**src/rtl/rle_pkg.sv**
```systemverilog
// rle_pkg -- shared definitions for the RLE frame decoder.
// Holds the run-word field widths, the end-of-frame marker, the fetch FSM
// state encoding and the run-buffer entry layout used by rle_decoder and
// rle_run_fifo.
package rle_pkg;

    localparam int RUN_BITS    = 10;
    localparam int COLOUR_BITS = 6;
    localparam int ENTRY_BITS  = RUN_BITS + COLOUR_BITS;

    // A run length of zero terminates the frame.
    localparam logic [RUN_BITS-1:0] END_MARKER = 10'd0;

    typedef enum logic [2:0] {
        ST_STOP  = 3'd0,
        ST_START = 3'd1,
        ST_WAIT  = 3'd2,
        ST_HOLD  = 3'd3,
        ST_DONE  = 3'd4
    } fetch_state_e;

    // Flash word layout: [15:6] run length, [5:0] RGB222 colour.
    typedef struct packed {
        logic [RUN_BITS-1:0]    len;
        logic [COLOUR_BITS-1:0] colour;
    } run_entry_t;

    function automatic run_entry_t to_entry(input logic [ENTRY_BITS-1:0] word);
        to_entry = word;
    endfunction

endpackage

```
**src/rtl/rle_run_fifo.sv**
```systemverilog
// rle_run_fifo -- small synchronous run buffer with show-ahead read.
// Ports:
//   clk, rst        clock, synchronous active-high reset
//   flush           empties the buffer on the next edge
//   push, push_data write one entry (accepted when not full or popping)
//   pop, pop_data   pop_data always shows the head entry; pop removes it
//   full, empty     occupancy flags
// Push and pop in the same cycle are both honoured, including when full.
module rle_run_fifo #(
    parameter int WIDTH = 16,
    parameter int DEPTH = 2
) (
    input  logic             clk,
    input  logic             rst,
    input  logic             flush,
    input  logic             push,
    input  logic [WIDTH-1:0] push_data,
    input  logic             pop,
    output logic [WIDTH-1:0] pop_data,
    output logic             full,
    output logic             empty
);

    localparam int AW = (DEPTH > 1) ? $clog2(DEPTH) : 1;
    localparam logic [AW-1:0] PTR_ONE  = AW'(1'b1);
    localparam logic [AW:0]   CNT_ONE  = (AW+1)'(1'b1);
    localparam logic [AW:0]   CNT_FULL = (AW+1)'(DEPTH);

    logic [WIDTH-1:0] mem_r [DEPTH];
    logic [AW-1:0]    wr_ptr_r;
    logic [AW-1:0]    rd_ptr_r;
    logic [AW:0]      count_r;
    logic             do_push_s;
    logic             do_pop_s;

    assign empty     = (count_r == '0);
    assign full      = (count_r == CNT_FULL);
    assign do_pop_s  = pop && !empty;
    // A pop in the same cycle frees the slot the push needs.
    assign do_push_s = push && (!full || do_pop_s);
    assign pop_data  = mem_r[rd_ptr_r];

    // Pointer and occupancy bookkeeping.
    always_ff @(posedge clk) begin
        if (rst || flush) begin
            wr_ptr_r <= '0;
            rd_ptr_r <= '0;
            count_r  <= '0;
        end else begin
            if (do_push_s) begin
                wr_ptr_r <= wr_ptr_r + PTR_ONE;
            end
            if (do_pop_s) begin
                rd_ptr_r <= rd_ptr_r + PTR_ONE;
            end
            case ({do_push_s, do_pop_s})
                2'b10:   count_r <= count_r + CNT_ONE;
                2'b01:   count_r <= count_r - CNT_ONE;
                default: count_r <= count_r;
            endcase
        end
    end

    // Entry storage; contents are don't-care while the buffer is empty.
    always_ff @(posedge clk) begin
        if (do_push_s) begin
            mem_r[wr_ptr_r] <= push_data;
        end
    end

endmodule

```
**src/rtl/rle_decoder.sv**
```systemverilog
// rle_decoder -- streams RLE-encoded pixels from flash to a pixel consumer.
// Ports:
//   clk, rst                 clock, synchronous active-high reset
//   frame_addr, frame_start  start address and restart pulse for a frame
//   next_pixel               consumer advances one pixel
//   colour, colour_valid     current pixel (RGB222) and its qualifier
//   underrun                 sticky: a run ended with nothing buffered mid-frame
//   flash_addr/start/stop/continue  read commands to the flash controller
//   flash_data, flash_busy   returned word and controller busy
// A fetch FSM keeps the run buffer topped up; an output stage counts pixels
// down through the head run.
module rle_decoder
    import rle_pkg::*;
#(
    parameter int ADDR_BITS  = 16,
    parameter int FIFO_DEPTH = 2
) (
    input  logic                 clk,
    input  logic                 rst,
    input  logic [ADDR_BITS-1:0] frame_addr,
    input  logic                 frame_start,
    input  logic                 next_pixel,
    output logic [5:0]           colour,
    output logic                 colour_valid,
    output logic                 underrun,
    output logic [ADDR_BITS-1:0] flash_addr,
    output logic                 flash_start,
    output logic                 flash_stop,
    output logic                 flash_continue,
    input  logic [15:0]          flash_data,
    input  logic                 flash_busy
);

    fetch_state_e state_r;
    fetch_state_e state_nxt_s;
    logic         restart_r;
    logic         restart_nxt_s;
    logic         wait_first_r;
    logic [ADDR_BITS-1:0] addr_r;

    logic         capture_s;
    logic         is_end_s;
    logic         push_s;
    logic         pop_s;
    logic         starve_s;
    logic         can_continue_s;
    logic         fifo_flush_s;
    logic         fifo_full_s;
    logic         fifo_empty_s;
    logic [ENTRY_BITS-1:0] head_word_s;
    run_entry_t   head_s;

    logic                 flash_start_r;
    logic                 flash_start_nxt_s;
    logic                 flash_stop_r;
    logic                 flash_stop_nxt_s;
    logic [ADDR_BITS-1:0] flash_addr_r;
    logic [ADDR_BITS-1:0] flash_addr_nxt_s;
    logic                 flash_continue_s;

    logic [RUN_BITS-1:0]    cnt_r;
    logic [COLOUR_BITS-1:0] colour_r;
    logic                   valid_r;
    logic                   underrun_r;

    assign head_s       = to_entry(head_word_s);
    assign capture_s    = (state_r == ST_WAIT) && !wait_first_r && !flash_busy;
    assign is_end_s     = (flash_data[ENTRY_BITS-1:COLOUR_BITS] == END_MARKER);
    assign fifo_flush_s = frame_start || (state_r == ST_STOP);
    assign can_continue_s = !fifo_full_s || pop_s;

    rle_run_fifo #(
        .WIDTH (ENTRY_BITS),
        .DEPTH (FIFO_DEPTH)
    ) u_fifo (
        .clk       (clk),
        .rst       (rst),
        .flush     (fifo_flush_s),
        .push      (push_s),
        .push_data (flash_data),
        .pop       (pop_s),
        .pop_data  (head_word_s),
        .full      (fifo_full_s),
        .empty     (fifo_empty_s)
    );

    // Fetch FSM state, pending restart and captured frame address.
    always_ff @(posedge clk) begin
        if (rst) begin
            state_r      <= ST_STOP;
            restart_r    <= 1'b0;
            wait_first_r <= 1'b1;
            addr_r       <= '0;
        end else begin
            state_r      <= state_nxt_s;
            restart_r    <= restart_nxt_s;
            // High during the first WAIT cycle, while the controller has not
            // yet had a chance to raise busy for the new request.
            wait_first_r <= (state_r != ST_WAIT);
            if (frame_start) begin
                addr_r <= frame_addr;
            end
        end
    end

    // Fetch FSM next-state logic; frame_start overrides everything.
    always_comb begin
        state_nxt_s   = state_r;
        restart_nxt_s = restart_r;
        if (frame_start) begin
            if ((state_r == ST_STOP) || (state_r == ST_DONE)) begin
                state_nxt_s   = ST_START;
                restart_nxt_s = 1'b0;
            end else begin
                // A read may be in flight: spend one cycle in STOP first.
                state_nxt_s   = ST_STOP;
                restart_nxt_s = 1'b1;
            end
        end else begin
            case (state_r)
                ST_STOP: begin
                    if (restart_r) begin
                        state_nxt_s   = ST_START;
                        restart_nxt_s = 1'b0;
                    end else begin
                        state_nxt_s = ST_STOP;
                    end
                end
                ST_START: state_nxt_s = ST_WAIT;
                ST_WAIT: begin
                    if (capture_s) begin
                        state_nxt_s = is_end_s ? ST_DONE : ST_HOLD;
                    end else begin
                        state_nxt_s = ST_WAIT;
                    end
                end
                ST_HOLD: begin
                    if (can_continue_s) begin
                        state_nxt_s = ST_WAIT;
                    end else begin
                        state_nxt_s = ST_HOLD;
                    end
                end
                ST_DONE: state_nxt_s = ST_DONE;
                default: begin
                    state_nxt_s   = ST_STOP;
                    restart_nxt_s = 1'b0;
                end
            endcase
        end
    end

    // Fetch FSM outputs. start/stop/addr are decoded from the next state and
    // registered so they line up with the state register. continue must be
    // seen by the controller before the first WAIT cycle, so it is decoded
    // directly from HOLD.
    always_comb begin
        flash_start_nxt_s = (state_nxt_s == ST_START);
        flash_stop_nxt_s  = (state_nxt_s == ST_STOP) || (state_nxt_s == ST_DONE);
        if (state_nxt_s == ST_START) begin
            flash_addr_nxt_s = frame_start ? frame_addr : addr_r;
        end else begin
            flash_addr_nxt_s = flash_addr_r;
        end
        flash_continue_s = (state_r == ST_HOLD) && can_continue_s && !frame_start;
        push_s           = capture_s && !is_end_s && !frame_start;
    end

    // Registered flash command outputs.
    always_ff @(posedge clk) begin
        if (rst) begin
            flash_start_r <= 1'b0;
            flash_stop_r  <= 1'b1;
            flash_addr_r  <= '0;
        end else begin
            flash_start_r <= flash_start_nxt_s;
            flash_stop_r  <= flash_stop_nxt_s;
            flash_addr_r  <= flash_addr_nxt_s;
        end
    end

    // Output stage decisions: load a new run or report starvation.
    always_comb begin
        pop_s    = 1'b0;
        starve_s = 1'b0;
        if (frame_start) begin
            pop_s    = 1'b0;
            starve_s = 1'b0;
        end else if (!valid_r) begin
            pop_s = !fifo_empty_s;
        end else if (next_pixel && (cnt_r == 10'd1)) begin
            pop_s    = !fifo_empty_s;
            starve_s = fifo_empty_s;
        end else begin
            pop_s    = 1'b0;
            starve_s = 1'b0;
        end
    end

    // Run counter, colour register and sticky underrun flag.
    always_ff @(posedge clk) begin
        if (rst || frame_start) begin
            cnt_r      <= 10'd0;
            colour_r   <= 6'd0;
            valid_r    <= 1'b0;
            underrun_r <= 1'b0;
        end else if (pop_s) begin
            cnt_r    <= head_s.len;
            colour_r <= head_s.colour;
            valid_r  <= 1'b1;
        end else if (starve_s) begin
            cnt_r    <= 10'd0;
            colour_r <= 6'd0;
            valid_r  <= 1'b0;
            // Running dry after the end marker is simply end of frame.
            if (state_r != ST_DONE) begin
                underrun_r <= 1'b1;
            end
        end else if (valid_r && next_pixel) begin
            cnt_r <= cnt_r - 10'd1;
        end
    end

    assign colour         = colour_r;
    assign colour_valid   = valid_r;
    assign underrun       = underrun_r;
    assign flash_addr     = flash_addr_r;
    assign flash_start    = flash_start_r;
    assign flash_stop     = flash_stop_r;
    assign flash_continue = flash_continue_s;

endmodule

```
**config.mk**
```make
export PLATFORM = asap7
export DESIGN_NAME = rle_decoder
export DESIGN_NICKNAME = d
export VERILOG_FILES = /design/src/rtl/rle_pkg.sv /design/src/rtl/rle_run_fifo.sv /design/src/rtl/rle_decoder.sv
export SDC_FILE = /design/constraint.sdc
export NUM_CORES = 1
export LEC_CHECK = 0
export ABC_AREA = 1
export BUFFER_PORTS_ARGS = -buffer_cell BUFx2_ASAP7_75t_R
export CAP_MARGIN = 25
export CORE_MARGIN = 1
export CORE_UTILIZATION = 55
export CORNER = BC
export CTS_BUF_LIST = BUFx4_ASAP7_75t_R BUFx8_ASAP7_75t_R
export DETAILED_ROUTE_END_ITERATION = 10
export GPL_ROUTABILITY_DRIVEN = 0
export GPL_TIMING_DRIVEN = 0
export PLACE_DENSITY = 0.77
export RECOVER_POWER = 25
export SKIP_CTS_REPAIR_TIMING = 1
export SYNTH_ARGS = -nofsm -noshare
export SYNTH_HDL_FRONTEND = slang
export SYNTH_SLANG_ARGS = --single-unit
```
**constraint.sdc**
```tcl
# times in ps, capacitances in fF
create_clock -name clk -period 290 [get_ports clk]
set_clock_uncertainty 20 [all_clocks]
set_input_delay 43.5 -clock clk [delete_from_list [all_inputs] [get_ports clk]]
set_output_delay 43.5 -clock clk [all_outputs]
set_load 3 [all_outputs]
```
**asap7_excerpts/config.mk**
```make
# From asap7/config.mk (excerpt)
# A value set with ?= is a default, which the design's own settings replace.
export DONT_USE_CELLS          = *x1p*_ASAP7* *xp*_ASAP7*
export DONT_USE_CELLS          += SDF* ICG*
export IO_PLACER_H             ?= M4
export IO_PLACER_V             ?= M5
export MIN_ROUTING_LAYER       ?= M2
export MIN_CLK_ROUTING_LAYER   ?= M4
export MAX_ROUTING_LAYER       ?= M7
```
**asap7_excerpts/tech.lef**
```lef
# From asap7/lef/asap7_tech_1x_201209.lef (excerpt)
LAYER M1
  TYPE ROUTING ;
  DIRECTION VERTICAL ;
  PITCH 0.036 ;
  WIDTH 0.018 ;
END M1
LAYER M2
  TYPE ROUTING ;
  DIRECTION HORIZONTAL ;
  WIDTH 0.018 ;
  PITCH 0.045 0.036 ;
END M2
LAYER M3
  TYPE ROUTING ;
  DIRECTION VERTICAL ;
  PITCH 0.036 ;
  WIDTH 0.018 ;
END M3
LAYER M4
  TYPE ROUTING ;
  DIRECTION HORIZONTAL ;
  PITCH 0.048 ;
  WIDTH 0.024 ;
END M4
LAYER M5
  TYPE ROUTING ;
  DIRECTION VERTICAL ;
  PITCH 0.048 ;
  WIDTH 0.024 ;
END M5
LAYER M6
  TYPE ROUTING ;
  DIRECTION HORIZONTAL ;
  PITCH 0.064 ;
  WIDTH 0.032 ;
END M6
LAYER M7
  TYPE ROUTING ;
  DIRECTION VERTICAL ;
  PITCH 0.064 ;
  WIDTH 0.032 ;
  TYPE ROUTING ;
  DIRECTION VERTICAL ;
END M7
# From asap7/lef/asap7sc7p5t_28_R_1x_220121a.lef (excerpt)
SITE asap7sc7p5t
  CLASS CORE ;
  SIZE 0.054 BY 0.270 ;
END asap7sc7p5t
```
**asap7_excerpts/setRC.tcl**
```tcl
# From asap7/setRC.tcl (excerpt)
# Resistance in kohm and capacitance in fF, per um of wire. Final timing uses extracted values instead.
set_layer_rc -layer M2 -resistance 4.62311E-02 -capacitance 1.84542E-01
set_layer_rc -layer M3 -resistance 3.63251E-02 -capacitance 1.53955E-01
set_layer_rc -layer M4 -resistance 2.03083E-02 -capacitance 1.89434E-01
set_layer_rc -layer M5 -resistance 1.93005E-02 -capacitance 1.71593E-01
set_layer_rc -layer M6 -resistance 1.18619E-02 -capacitance 1.76146E-01
set_layer_rc -layer M7 -resistance 1.25311E-02 -capacitance 1.47030E-01
set_wire_rc -signal -resistance 3.23151E-02 -capacitance 1.73323E-01
set_wire_rc -clock -resistance 5.13971E-02 -capacitance 1.44549E-01
```
**asap7_excerpts/cells.lib**
```liberty
/* Excerpt of the cell library that the flow read, with its values unchanged. Cells: for some kinds
   of gate, the type with the most total area after synthesis (run 1). Some cells of the worst setup
   path after layout (run 1) are included. Some of that path's arcs have their delay table, with
   only the index points near the path's slews and loads. The other tables are samples, cut to their
   first index points. Units and nominal conditions, the same in each file, are given once.
   Everything else is left out. */
/* asap7/lib/NLDM/asap7sc7p5t_AO_RVT_FF_nldm_211120.lib.gz */
library (asap7sc7p5t_AO_RVT_FF_nldm_211120) {
  delay_model : table_lookup;
  capacitive_load_unit (1,ff);
  leakage_power_unit : "1pW";
  time_unit : "1ps";
  voltage_unit : "1V";
  input_threshold_pct_fall : 50;
  input_threshold_pct_rise : 50;
  nom_temperature : 0;
  nom_voltage : 0.77;
  output_threshold_pct_fall : 50;
  output_threshold_pct_rise : 50;
  slew_lower_threshold_pct_fall : 10;
  slew_lower_threshold_pct_rise : 10;
  slew_upper_threshold_pct_fall : 90;
  slew_upper_threshold_pct_rise : 90;
  operating_conditions (PVT_0P77V_0C) {
    process : 1;
    temperature : 0;
    voltage : 0.77;
  }
  lu_table_template (delay_template_7x7_x1) {
    variable_1 : input_net_transition;
    variable_2 : total_output_net_capacitance;
  }
  cell (AOI21x1_ASAP7_75t_R) {
    area : 0.11664;
    pin (Y) {
      direction : output;
      function : "(!A1 * !B) + (!A2 * !B)";
      timing () {
        related_pin : "A1";
        timing_sense : negative_unate;
        timing_type : combinational;
        cell_fall (delay_template_7x7_x1) {
          index_1 ("10, 20, 40");
          index_2 ("1.44, 2.88, 5.76, 11.52");
          values ( \
            "9.24866, 12.1756, 17.986, 29.4438", \
            "11.6772, 15.1407, 21.0177, 32.4802", \
            "14.7353, 19.315, 26.7816, 38.7361" \
          );
        }
      }
    }
    pin (A1) {
      direction : input;
      capacitance : 1.23979;
    }
    pin (A2) {
      direction : input;
      capacitance : 1.08977;
    }
    pin (B) {
      direction : input;
      capacitance : 1.24162;
    }
  }
}
/* asap7/lib/NLDM/asap7sc7p5t_INVBUF_RVT_FF_nldm_220122.lib.gz */
library (asap7sc7p5t_INVBUF_RVT_FF_nldm_211120) {
  lu_table_template (delay_template_7x7_x1) {
    variable_1 : input_net_transition;
    variable_2 : total_output_net_capacitance;
  }
  cell (BUFx2_ASAP7_75t_R) {
    area : 0.0729;
    pin (Y) {
      direction : output;
      function : "A";
      timing () {
        related_pin : "A";
        timing_sense : positive_unate;
        timing_type : combinational;
        cell_rise (delay_template_7x7_x1) {
          index_1 ("5, 10, 20");
          index_2 ("2.88, 5.76");
          values ( \
            "15.1458, 19.2469", \
            "16.6819, 20.7855", \
            "19.4002, 23.4934" \
          );
        }
      }
    }
    pin (A) {
      direction : input;
      capacitance : 0.577042;
    }
  }
  cell (INVx1_ASAP7_75t_R) {
    area : 0.04374;
    pin (Y) {
      direction : output;
      function : "!A";
      timing () {
        related_pin : "A";
        timing_sense : negative_unate;
        timing_type : combinational;
        cell_rise (delay_template_7x7_x1) {
          index_1 ("5, 10, 20");
          index_2 ("1.44, 2.88, 5.76");
          values ( \
            "7.10554, 10.9386, 18.4988", \
            "8.77241, 12.5882, 20.1878", \
            "11.5546, 16.0743, 23.6779" \
          );
        }
      }
    }
    pin (A) {
      direction : input;
      capacitance : 0.683716;
    }
  }
}
/* asap7/lib/NLDM/asap7sc7p5t_OA_RVT_FF_nldm_211120.lib.gz */
library (asap7sc7p5t_OA_RVT_FF_nldm_211120) {
  power_lut_template (power_template_7x7_x1) {
    variable_1 : input_transition_time;
    variable_2 : total_output_net_capacitance;
  }
  cell (OAI21x1_ASAP7_75t_R) {
    area : 0.11664;
    leakage_power () {
      value : 91.5746;
    }
    pin (Y) {
      direction : output;
      function : "(!A1 * !A2) + (!B)";
      internal_power () {
        related_pin : "B";
        when : "(!A1 * A2)";
        rise_power (power_template_7x7_x1) {
          index_1 ("5, 10");
          index_2 ("0.72, 1.44, 2.88");
          values ( \
            "0.448331, 0.457, 0.469057", \
            "0.437945, 0.443176, 0.454229" \
          );
        }
      }
    }
    pin (A1) {
      direction : input;
      capacitance : 1.23921;
    }
    pin (A2) {
      direction : input;
      capacitance : 1.07892;
    }
    pin (B) {
      direction : input;
      capacitance : 1.37889;
    }
  }
}
/* asap7/lib/NLDM/asap7sc7p5t_SIMPLE_RVT_FF_nldm_211120.lib.gz */
library (asap7sc7p5t_SIMPLE_RVT_FF_nldm_250407) {
  lu_table_template (delay_template_7x7) {
    variable_1 : input_net_transition;
    variable_2 : total_output_net_capacitance;
  }
  cell (AND3x1_ASAP7_75t_R) {
    area : 0.08748;
    pin (Y) {
      direction : output;
      function : "(A * B * C)";
      timing () {
        related_pin : "A";
        timing_sense : positive_unate;
        timing_type : combinational;
        cell_rise (delay_template_7x7) {
          index_1 ("5, 10, 20");
          index_2 ("0.72, 1.44, 2.88");
          values ( \
            "16.0344, 18.6404, 23.0903", \
            "17.3127, 19.9042, 24.3472", \
            "19.8466, 22.4517, 26.9087" \
          );
        }
      }
    }
    pin (A) {
      direction : input;
      capacitance : 0.653322;
    }
    pin (B) {
      direction : input;
      capacitance : 0.612447;
    }
    pin (C) {
      direction : input;
      capacitance : 0.645417;
    }
  }
  cell (NAND2x1_ASAP7_75t_R) {
    area : 0.08748;
    cell_leakage_power : 73.0228;
    leakage_power () {
      value : 73.0228;
    }
    pin (Y) {
      direction : output;
      function : "(!A) + (!B)";
      timing () {
        related_pin : "B";
        timing_sense : negative_unate;
        timing_type : combinational;
        cell_fall (delay_template_7x7) {
          index_1 ("5, 10, 20, 40, 80");
          index_2 ("0.72, 1.44, 2.88, 5.76");
          values ( \
            "5.07962, 6.60964, 9.56679, 15.401", \
            "6.2146, 8.04685, 11.0664, 16.9149", \
            "7.52647, 9.95867, 13.8238, 19.9753", \
            "9.01385, 12.2779, 17.3905, 25.3686", \
            "10.4924, 14.7092, 21.5665, 32.2384" \
          );
        }
      }
    }
    pin (A) {
      direction : input;
      capacitance : 1.07898;
    }
    pin (B) {
      direction : input;
      capacitance : 1.08055;
    }
  }
  cell (NOR2x1_ASAP7_75t_R) {
    area : 0.08748;
    cell_leakage_power : 45.8729;
    leakage_power () {
      value : 45.8729;
    }
    pin (Y) {
      direction : output;
      function : "(!A * !B)";
      timing () {
        related_pin : "B";
        timing_sense : negative_unate;
        timing_type : combinational;
        cell_rise (delay_template_7x7) {
          index_1 ("5, 10, 20");
          index_2 ("0.72, 1.44, 2.88, 5.76");
          values ( \
            "5.97304, 7.93538, 11.7201, 19.1487", \
            "7.35075, 9.4301, 13.2457, 20.7021", \
            "9.11875, 11.9025, 16.3684, 23.8618" \
          );
        }
      }
    }
    pin (A) {
      direction : input;
      capacitance : 1.08944;
    }
    pin (B) {
      direction : input;
      capacitance : 1.10419;
    }
  }
}
/* asap7/lib/NLDM/asap7sc7p5t_SEQ_RVT_FF_nldm_220123.lib */
library (asap7sc7p5t_SEQ_RVT_FF_nldm_220123) {
  lu_table_template (delay_template_7x7) {
    variable_1 : input_net_transition;
    variable_2 : total_output_net_capacitance;
  }
  power_lut_template (passive_power_template_7x1) {
    variable_1 : input_transition_time;
  }
  cell (DFFHQNx1_ASAP7_75t_R) {
    area : 0.2916;
    leakage_power () {
      value : 150.698;
    }
    pin (QN) {
      direction : output;
      function : "IQN";
      timing () {
        related_pin : "CLK";
        timing_sense : non_unate;
        timing_type : rising_edge;
        cell_rise (delay_template_7x7) {
          index_1 ("20, 40");
          index_2 ("2.88, 5.76");
          values ( \
            "46.6707, 55.7888", \
            "50.3807, 59.4977" \
          );
        }
      }
    }
    pin (CLK) {
      direction : input;
      capacitance : 0.52201;
      internal_power () {
        when : "(!D * !QN)";
        fall_power (passive_power_template_7x1) {
          index_1 ("5, 10, 20");
          values ( \
            "0.729938, 0.724046, 0.718802" \
          );
        }
      }
    }
    pin (D) {
      direction : input;
      capacitance : 0.62135;
    }
    ff (IQN,IQNN) {
      clocked_on : "CLK";
      next_state : "!D";
    }
  }
}
```
After elaboration in Yosys (flattened, before gate mapping)
Memories as Yosys holds them, arrays and structs flattened. A register that Yosys moved wholly into a read port is not among the register bits.
Cells that the tools add are included.
{ "word_totals": {"ff_bits": 61, "mem_bits_rw": 32, "output_inout_bits": 27, "word_cells": 95, "memories": 1} }
{ "mem_list": {"columns": ["memory", "depth", "word_bits", "rd", "rd_clocked_by_memory_dff", "write_ports", "line", "text"], "rows": [
  ["u_fifo.mem_r", 2, 16, 1, 1, 1, "rle_run_fifo.sv:29", "logic [WIDTH-1:0] mem_r [DEPTH];"]
]} }
{ "classes": {"n_addsub": 5, "eq_ne": 13, "n_mux": 29, "bitwise": 1, "n_reduce_logical": 32} }
{ "op_table": {"columns": ["op", "n"], "rows": [
  ["two-way mux 10 bit", 3],
  ["two-way mux 1 bit", 18],
  ["two-way mux 16 bit", 1],
  ["case mux 3 bit (5 select lines)", 1],
  ["two-way mux 6 bit", 2],
  ["equality test 10 x 1 -> 1 bit (second input constant)", 1],
  ["logical AND 1 bit", 10],
  ["zero test 10 bit", 1],
  ["subtractor 10 x 1 -> 10 bit (second input constant)", 1],
  ["two-way mux 3 bit", 3],
  ["logical OR 1 bit", 7],
  ["equality test 3 x 1 -> 1 bit (second input constant)", 2],
  ["equality test 3 x 2 -> 1 bit (second input constant)", 2],
  ["equality test 3 bit (second input constant)", 2],
  ["zero test 1 bit", 6],
  ["zero test 3 bit", 2],
  ["equality test 2 bit (second input constant)", 2],
  ["case mux 2 bit (2 select lines)", 1],
  ["nonzero test 2 bit", 2],
  ["OR reduction 4 bit", 1],
  ["inequality test 3 x 2 -> 1 bit (second input constant)", 1],
  ["inequality test 3 bit (second input constant)", 1],
  ["AND reduction 3 bit", 1],
  ["nonzero test 3 bit", 1],
  ["other kinds (7)", 8]
]} }

Longest topological paths before layout
Gate-level depths: netlist (run 1).
{ "depth": {"word_depth": 11, "depth_mapped": 12} }

By module
Synthesis (run 1) repeated with hierarchy kept, for this count alone.
{ "hier_totals": {"cells_unflattened": 563, "hier_area_um2": 70.261} }
{ "modules_own_cells": {"columns": ["mod", "n_inst", "cells_per_inst", "area_each_um2", "seq_area_each_um2"], "rows": [
  ["rle_decoder", 1, 372, 46.029, 16.621],
  ["rle_run_fifo", 1, 191, 24.232, 10.789]
]} }

Worst setup path after synthesis (run 1)
Ideal clock, no wire load.
{ "synth_timing": {"path_kind": "register to register", "from": "reg cnt_r[5]", "to": "mem u_fifo.mem_r[0][0]", "setup_time_ps": 14.8, "arrival_ps": 206.6, "required_time_ps": 255.2, "slack_ps": 48.6, "path_stages_with_launch": 12, "path_cell_list": "DFFHQNx1 -> NAND2x1 -> INVx1 -> NAND2x1 -> NOR2x1 -> AOI21x1 -> NAND2x1 -> AND2x4 -> NAND2x1 -> BUFx3 -> NAND2x1 -> OAI21x1"} }
{ "synth_via": {"elab_chain_len": 10} }
{ "synth_lines": {"columns": ["element", "line", "text"], "rows": [
  ["start, declared", "rle_decoder.sv:61", "logic [RUN_BITS-1:0] cnt_r;"],
  ["start signal, assigned", "rle_decoder.sv:208", "cnt_r <= head_s.len;"],
  ["start signal, assigned", "rle_decoder.sv:220", "cnt_r <= cnt_r - 10'd1;"],
  ["equality test 10 x 1 -> 1 bit", "rle_decoder.sv:191", "end else if (next_pixel && (cnt_r == 10'd1)) begin"],
  ["logical AND 1 bit", "rle_decoder.sv:191", null],
  ["two-way mux 1 bit", "rle_decoder.sv:191", null],
  ["two-way mux 1 bit", "rle_decoder.sv:189", "end else if (!valid_r) begin"],
  ["two-way mux 1 bit", "rle_decoder.sv:186", "if (frame_start) begin"],
  ["logical AND 1 bit", "rle_run_fifo.sv:38", "assign do_pop_s = pop && !empty;"],
  ["logical OR 1 bit", "rle_run_fifo.sv:40", "assign do_push_s = push && (!full || do_pop_s);"],
  ["logical AND 1 bit", "rle_run_fifo.sv:40", null],
  ["two-way mux 1 bit", "rle_run_fifo.sv:66", "if (do_push_s) begin"],
  ["two-way mux 1 bit (implied by the code)", "rle_run_fifo.sv:67", "mem_r[wr_ptr_r] <= push_data;"],
  ["end, declared", "rle_run_fifo.sv:29", null]
]} }
Every way passes these cells.

Final worst setup path (run 1)
{ "layout_timing": {"from": "reg cnt_r[6]", "to": "out flash_continue"} }
{ "layout_via": {"elab_chain_len": 8} }
{ "layout_lines": {"columns": ["element", "line", "text"], "rows": [
  ["equality test 10 x 1 -> 1 bit", "rle_decoder.sv:191", null],
  ["logical AND 1 bit", "rle_decoder.sv:191", null],
  ["two-way mux 1 bit", "rle_decoder.sv:191", null],
  ["two-way mux 1 bit", "rle_decoder.sv:189", null],
  ["two-way mux 1 bit", "rle_decoder.sv:186", null],
  ["logical OR 1 bit", "rle_decoder.sv:70", "assign can_continue_s = !fifo_full_s || pop_s;"],
  ["logical AND 1 bit (2 in series)", "rle_decoder.sv:165", "flash_continue_s = (state_r == ST_HOLD) && can_continue_s && !frame_start;"],
  ["end, declared", "rle_decoder.sv:29", "output logic flash_continue,"]
]} }
Every way passes these cells.

The excerpt's cells in the synthesized netlist (run 1)
{ "synth_cells_by_type": {"columns": ["cell_type", "n", "total_area_um2"], "rows": [
  ["DFFHQNx1", 94, 27.410],
  ["OAI21x1", 60, 6.998],
  ["NAND2x1", 71, 6.211],
  ["NOR2x1", 68, 5.949],
  ["INVx1", 88, 3.849],
  ["AOI21x1", 32, 3.732],
  ["BUFx2", 15, 1.094],
  ["AND3x1", 9, 0.787],
  ["types not in the excerpt (20)", 154, 16.811],
  ["total", 591, 72.842]
]} }

Slew, load and delay along the final worst setup path (run 1)
Loads are pin plus wire capacitance. Wire resistance can move a delay away from a plain table lookup.
{ "layout_path_start": {"path_kind": "register to output", "launch_clock_arrival_ps": 48.5} }
{ "layout_arcs": {"columns": ["cell_type", "pins", "edges", "input_wire_delay_ps", "input_slew_ps", "output_load_fF", "arc_delay_ps", "out_arrival_ps"], "rows": [
  ["DFFHQNx1", "CLK to QN", "rise to rise", 0.0, 20.5, 3.89, 49.7, 98.2],
  ["NAND2x1", "B to Y", "rise to fall", 0.7, 32.6, 2.02, 13.2, 112.1],
  ["INVx1", "A to Y", "fall to rise", 0.2, 17.8, 2.50, 14.1, 126.4],
  ["NAND2x1", "B to Y", "rise to fall", 0.1, 19.2, 1.19, 8.9, 135.4],
  ["NOR2x1", "B to Y", "fall to rise", 0.1, 11.4, 1.62, 10.2, 145.7],
  ["AOI21x1", "A1 to Y", "rise to fall", 0.2, 13.9, 3.17, 13.7, 159.7],
  ["NAND2x1", "A to Y", "fall to rise", 0.7, 20.0, 1.55, 15.0, 175.3],
  ["AND3x1", "A to Y", "rise to rise", 0.1, 16.7, 1.18, 20.6, 196.0],
  ["BUFx2", "A to Y", "rise to rise", 0.1, 12.2, 3.15, 17.6, 213.7]
]} }
{ "layout_capture": {"arrival_ps": 214.0, "required_time_ps": 226.5, "slack_ps": 12.5} }

==> results of run 1 <==
layout make-up:
cell class                      count  area [sq um]
Clock inverter                      5         0.408
Clock buffer                       11          1.20
Multi-Input combinational cell    378          38.9
Timing Repair Buffer              100          7.41
Tap cell                           84          2.45
Inverter                           91          4.07
Fill cell                         693          45.5
Buffer                             28          2.48
Sequential cell                    94          27.5
stage by stage:
| stage | power, uW | cell area, sq um | cells | setup WS, ps |
|---|---|---|---|---|
| after floorplan | 614 | 72.8 | 591 | 48.6 |
| after detailed placement | 641 | 79.9 | 738 | 22.2 |
| final | 910 | 84.3 | 791 | 12.5 |
| after CTS | 905 | 81.5 | 754 | -8.55 |
| after global placement | 640 | 79.9 | 738 | 23.2 |
| after global routing | 933 | 84.3 | 791 | 5.95 |
worst paths after layout:
path	start	to	slack, ps	cells after the start
min	frame_addr[1]	addr_r[1]$_SDFF_PP0_	3	3
max reg2reg	u_fifo.count_r[0]$_SDFFE_PP0P_	flash_addr[8]$_SDFFE_PP0P_	35	8
min reg2reg	flash_addr[0]$_SDFFE_PP0P_	flash_addr[0]$_SDFFE_PP0P_	24	3
max	cnt_r[6]$_SDFFE_PP0P_	flash_continue	13	8
power by group through the flow:
stage | Sequential, uW | Clock (uW) | Combinational, uW
2_1_floorplan | 526 | 0 | 88.1
3_3_place_gp | 526 | 0 | 114
3_5_place_dp | 526 | 0 | 114
4_1_cts | 507 | 283 | 115
5_1_grt | 507 | 297 | 129
6_report | 507 | 280 | 123
logic make-up (layout without fill, tap and decap cells):
family                 Yosys count  in the layout  share of synthesized area
buffers and inverters          119            235                     0.0901
AND/OR/NAND/NOR                214            214                      0.289
AO/OA/AOI/OAI                  156            156                      0.227
XOR/XNOR                         8              8                     0.0176
flip-flops                      94             94                      0.376
worst max-delay path: cells and delay by family (launching register included):
family,cells,cell delay (ps)
AOI/OAI and AO/OA,1,14
buffers and inverters,2,32
DFF,1,50
and+or+nand+nor,5,68
flip-flops by register name (all words and copies together), names as in the netlist, 2 cells and up, named ones only:
register,flops
colour,6
addr_r,16
u_fifo.mem_r,32
flash_addr,16
cnt_r,10
state_r,3
u_fifo.count_r,2
routing by layer:
metal | wire [um] | up-vias | part of all wire | global-route usage
M7 | 0 | - | 0 | 0
M5 | 48 | 0 | 0.039 | 0.0305
M3 | 582 | 185 | 0.47 | 0.163
M1 | - | 2082 | - | -
M4 | 85 | 60 | 0.068 | 0.0283
M6 | 0 | 0 | 0 | 0
M2 | 530 | 2593 | 0.43 | 0.206
cell usage in the layout, fill, tap and decap left out, types with 3 or more instances in the layout:
cell type and n:
AND2x2 28, AND3x1 9, AND4x1 4, AO21x1 54, AOI21x1 32, BUFx2 108, BUFx3 15, BUFx4 10
BUFx6f 4, DFFHQNx1 91, DFFHQNx2 3, INVx1 88, INVx3 3, NAND2x1 71, NAND3x1 21, NOR2x1 68
NOR2x2 3, NOR3x1 5, OA21x2 9, OAI21x1 60, XNOR2x2 4, XOR2x2 4
==> key figures, run 1 <==
Pwr
  • P_sw: 249 uW
  • Cell leakage power: 0.0547 uW
  • Switching Share: 0.274
  • Clock power share: 0.308
  • Cell Int Power: 661 uW
  • VDD IR-drop max: 5.11 mV
  • Combinational group share of total power: 0.135
  • PD cells: 10800 nW/um^2
  • Sequential share of power: 0.557

Final layout
  • Layout cell share with drive strength beyond 1: 0.284
  • P&R area growth vs syn: 15.8%
  • ANT cells: 0
  • Final #Nets: 739
  • Final Util: 0.650

Floorplan
  • IO Pins: 64
  • Core Footprint: 130 sq um
  • Die area: 182 sq um
  • Die Wd: 13.5 um
  • Die Ht: 13.5 um
  • Rows: 42
  • Starting Density: 0.561

Critical path
  • Kind of end point of the critical path: output pin
  • Critical-path cell list: NAND2x1, INVx1, NAND2x1, NOR2x1, AOI21x1, NAND2x1, AND3x1, BUFx2
  • Worst-path fanout max: 4
  • WP data required: 227 ps
  • Startpoint Class: register
  • Critical Path Max Stage Delay: 50 ps
  • Kind of critical path: register to output pin
  • Arr. time, crit path: 214 ps
  • Crit-path most repeated cell: NAND2x1
  • Slowest library cell on the worst path: DFFHQNx1

CTS
  • Reg clk slew, reported paths: 22 ps
  • CTS tree: built
  • CTS Buf Count: 9
  • Clock latency on the worst-skew pair: 49 ps
  • Clk root buf: BUFx4
  • Clock Tree Buf Depth: 2
  • H-tree depth: 3
  • CTS Sinks: 94

Logic synthesis
  • Share of the synthesized area in the top cell type: 0.376
  • Yosys top cell by area: DFFHQNx1
  • Most numerous cell in the Yosys netlist: DFFHQNx1
  • Synth top cells by count: DFFHQNx1, INVx1, NAND2x1
  • Top FF cell, synth: DFFHQNx1
  • Yosys reg bits: 94
  • Syn. warnings: 1
  • Mapped cell area: 72.8 sq um
  • Synth cell types: 28
  • Post-synthesis async set-or-reset flop share: 0
  • Cells after Synth: 591
  • Largest cells by area after synthesis: DFFHQNx1, OAI21x1, NAND2x1, NOR2x1, AO21x1
  • Syn Nets: 628
  • Mean post-synth cell area: 0.123 sq um
  • Sequential area share after synthesis: 0.376

STA
  • Hold slack: 2.73 ps
  • RSZ-0062 raised after global routing: no
  • Tmin final: 277 ps
  • Final Hold Vio Count: 0
  • Fmax: 3600 MHz
  • Actual slew at the worst max-slew pin: 74.1 ps
  • Max_slew headroom: 0.768
  • Period utilisation layout: 0.957
  • Slew Viols, Final: 0
  • Setup TNS: 0 ps
  • Endpoints failing setup: 0

GRT
  • First-pass GRT wire length: 2030 um
  • Largest net degree at the start of global routing: 16
  • Overflow after GRT: 0
  • Vias in the first global route: 4641
  • GRT Util Overall: 0.0871

Drt
  • Drt wl/cell: 1.58 um
  • Detail-routed via count per cell: 6.22
  • Residual DRC: 0
  • Total wire length: 1250 um
  • ANT nets after route: 0
  • Vias post-DR: 4920
  • Drt pass-1 iters: 3
  • First DRT Iteration DRCs: 60

Place
  • Port Buf Inserts: 63
  • DP Wirelength: 940 um

Status
  • Status: completed

Run
  • Max_cap viols: 0

Hold path
  • Hold crit path type: input port to register
(Power assumes the default switching activity.)
==> run 2: changes to the inputs <==
--- a/config.mk
+++ b/config.mk
@@ -15,6 +15,7 @@
 export DETAILED_ROUTE_END_ITERATION = 10
 export GPL_ROUTABILITY_DRIVEN = 0
 export GPL_TIMING_DRIVEN = 0
+export HOLD_SLACK_MARGIN = 8.0
 export PLACE_DENSITY = 0.77
 export RECOVER_POWER = 25
 export SKIP_CTS_REPAIR_TIMING = 1
==> run 2 against run 1 <==
Against the previous run: sequential share of layout area shrank 0.74 points; fmax is essentially flat; sequential power hardly changed; highest routed layer unchanged; largest power group unchanged; critical path depth unchanged; non-clock buffer count increased by 27; clock power about the same; via count up 2.8%.
==> key figures, run 2 (synthesis results as in run 1) <==
CTS
  • Clock Tree Buf Depth: 2
  • H-tree depth: 3
  • Clock latency on the worst-skew pair: 49 ps
  • Reg clk slew, reported paths: 21 ps
  • CTS Buf Count: 9
  • Clk root buf: BUFx4
  • CTS Sinks: 94
  • CTS tree: built

STA
  • RSZ-0062 raised after global routing: no
  • Endpoints failing setup: 0
  • Slew Viols, Final: 0
  • Tmin final: 278 ps
  • Fmax: 3600 MHz
  • Period utilisation layout: 0.957
  • Hold slack: 11.3 ps
  • Max_slew headroom: 0.772
  • Final Hold Vio Count: 0
  • Actual slew at the worst max-slew pin: 72.8 ps

Place
  • Placed Cells: 738
  • DP Wirelength: 940 um
  • Port Buf Inserts: 63

Pwr
  • VDD IR-drop max: 5.00 mV
  • Cell Int Power: 667 uW
  • Sequential share of power: 0.551
  • P_sw: 252 uW
  • Switching Share: 0.274
  • PD cells: 10600 nW/um^2
  • Cell leakage power: 0.0559 uW
  • Combinational group share of total power: 0.143
  • Clock power share: 0.306

Drt
  • Wire length on M4: 86 um
  • Residual DRC: 0
  • First DRT Iteration DRCs: 74
  • M2 WL: 534 um
  • Drt wl/cell: 1.56 um
  • Vias post-DR: 5058
  • Detail-routed via count per cell: 6.18
  • Total wire length: 1280 um
  • M3 Wirelength: 612 um
  • Drt pass-1 iters: 4
  • ANT nets after route: 0

Run
  • Max_cap viols: 0

Floorplan
  • Die area: 182 sq um
  • Rows: 42
  • Die Wd: 13.5 um
  • Die Ht: 13.5 um
  • IO Pins: 64
  • Core Footprint: 130 sq um
  • Starting Density: 0.561

Critical path
  • Critical-path cell list: NAND2x1, INVx1, NAND2x1, NOR2x1, AOI21x1, NAND2x1, AND3x1, BUFx2
  • Kind of end point of the critical path: output pin
  • Kind of critical path: register to output pin
  • Arr. time, crit path: 214 ps
  • Critical Path Max Stage Delay: 50 ps
  • Startpoint Class: register
  • Crit-path most repeated cell: NAND2x1
  • WP data required: 227 ps
  • Worst-path fanout max: 4
  • Slowest library cell on the worst path: DFFHQNx1

Hold path
  • Hold crit path type: input port to register

GRT
  • Vias in the first global route: 4641
  • Largest net degree at the start of global routing: 16
  • Overflow after GRT: 0
  • GRT Util Overall: 0.0871
  • First-pass GRT wire length: 2030 um

Final layout
  • ANT cells: 0
  • Max reg flops: 32
  • Non-filler instance count after layout: 818
  • Commonest non-fill, non-tap cell in the layout: BUFx2
  • Layout cell share with drive strength beyond 1: 0.311
  • P&R area growth vs syn: 18.5%
  • Fillers: 677
  • Most frequent cells in the layout: BUFx2, DFFHQNx1, INVx1
  • Largest reg by FF count: u_fifo.mem_r
  • Final #Nets: 766

Status
  • Status: completed
run 2: worst paths after layout:
| check | slack [ps] | endpoint | start | depth (start not counted) |
|---|---|---|---|---|
| hold reg to reg | 24 | flash_addr[0]$_SDFFE_PP0P_ | flash_addr[0]$_SDFFE_PP0P_ | 3 |
| setup reg to reg | 34 | flash_addr[9]$_SDFFE_PP0P_ | state_r[1]$_SDFF_PP0_ | 10 |
| setup / recovery | 12 | flash_continue | cnt_r[6]$_SDFFE_PP0P_ | 8 |
| hold / removal | 11 | u_fifo.mem_r[1][3]$_DFFE_PP_ | flash_data[3] | 5 |
run 2: layout make-up:
type	count	area, sq um	share of cell area
Sequential cell	94	27.5	0.318
Multi-Input combinational cell	378	38.9	0.450
Inverter	91	4.07	0.0471
Buffer	28	2.48	0.0287
Tap cell	84	2.45	0.0284
Clock inverter	5	0.408	0.00473
Clock buffer	11	1.20	0.0139
Timing Repair Buffer	127	9.37	0.109
run 2: power by group through the flow:
stage / combinational [uW] / sequential, uW / clock, uW
global placement: 114 / 526 / 0
detailed placement: 114 / 526 / 0
global route: 138 / 507 / 297
finish: 132 / 507 / 281
CTS: 115 / 507 / 283
floorplan: 88.1 / 526 / 0
run 2: through the flow:
stage / total power (uW) / instance area, sq um / worst slack [ps] / utilization / setup TNS, ps
floorplan: 614 / 72.8 / 48.6 / - / 0
global placement: 640 / 79.9 / 23.2 / 0.615 / 0
detailed placement: 641 / 79.9 / 22.2 / 0.615 / 0
CTS: 905 / 81.5 / -8.55 / 0.628 / -8.55
global route: 942 / 86.3 / 5.95 / 0.665 / 0
finish: 919 / 86.3 / 12.4 / 0.665 / 0
run 2: critical path: cells and delay by family (launching register included):
kind                   cells  cell delay, ps
AOI/OAI and AO/OA          1              14
DFF                        1              50
and+or+nand+nor            5              68
buffers and inverters      2              32
run 2: routing by layer:
layer  vias to the layer above  share of wire  track usage
M4                          56          0.067       0.0283
M6                           0              0            0
M1                        2136              -            -
M3                         178           0.48        0.163
M2                        2688           0.42        0.206
M5                           0          0.036       0.0305
M7                           -              0            0
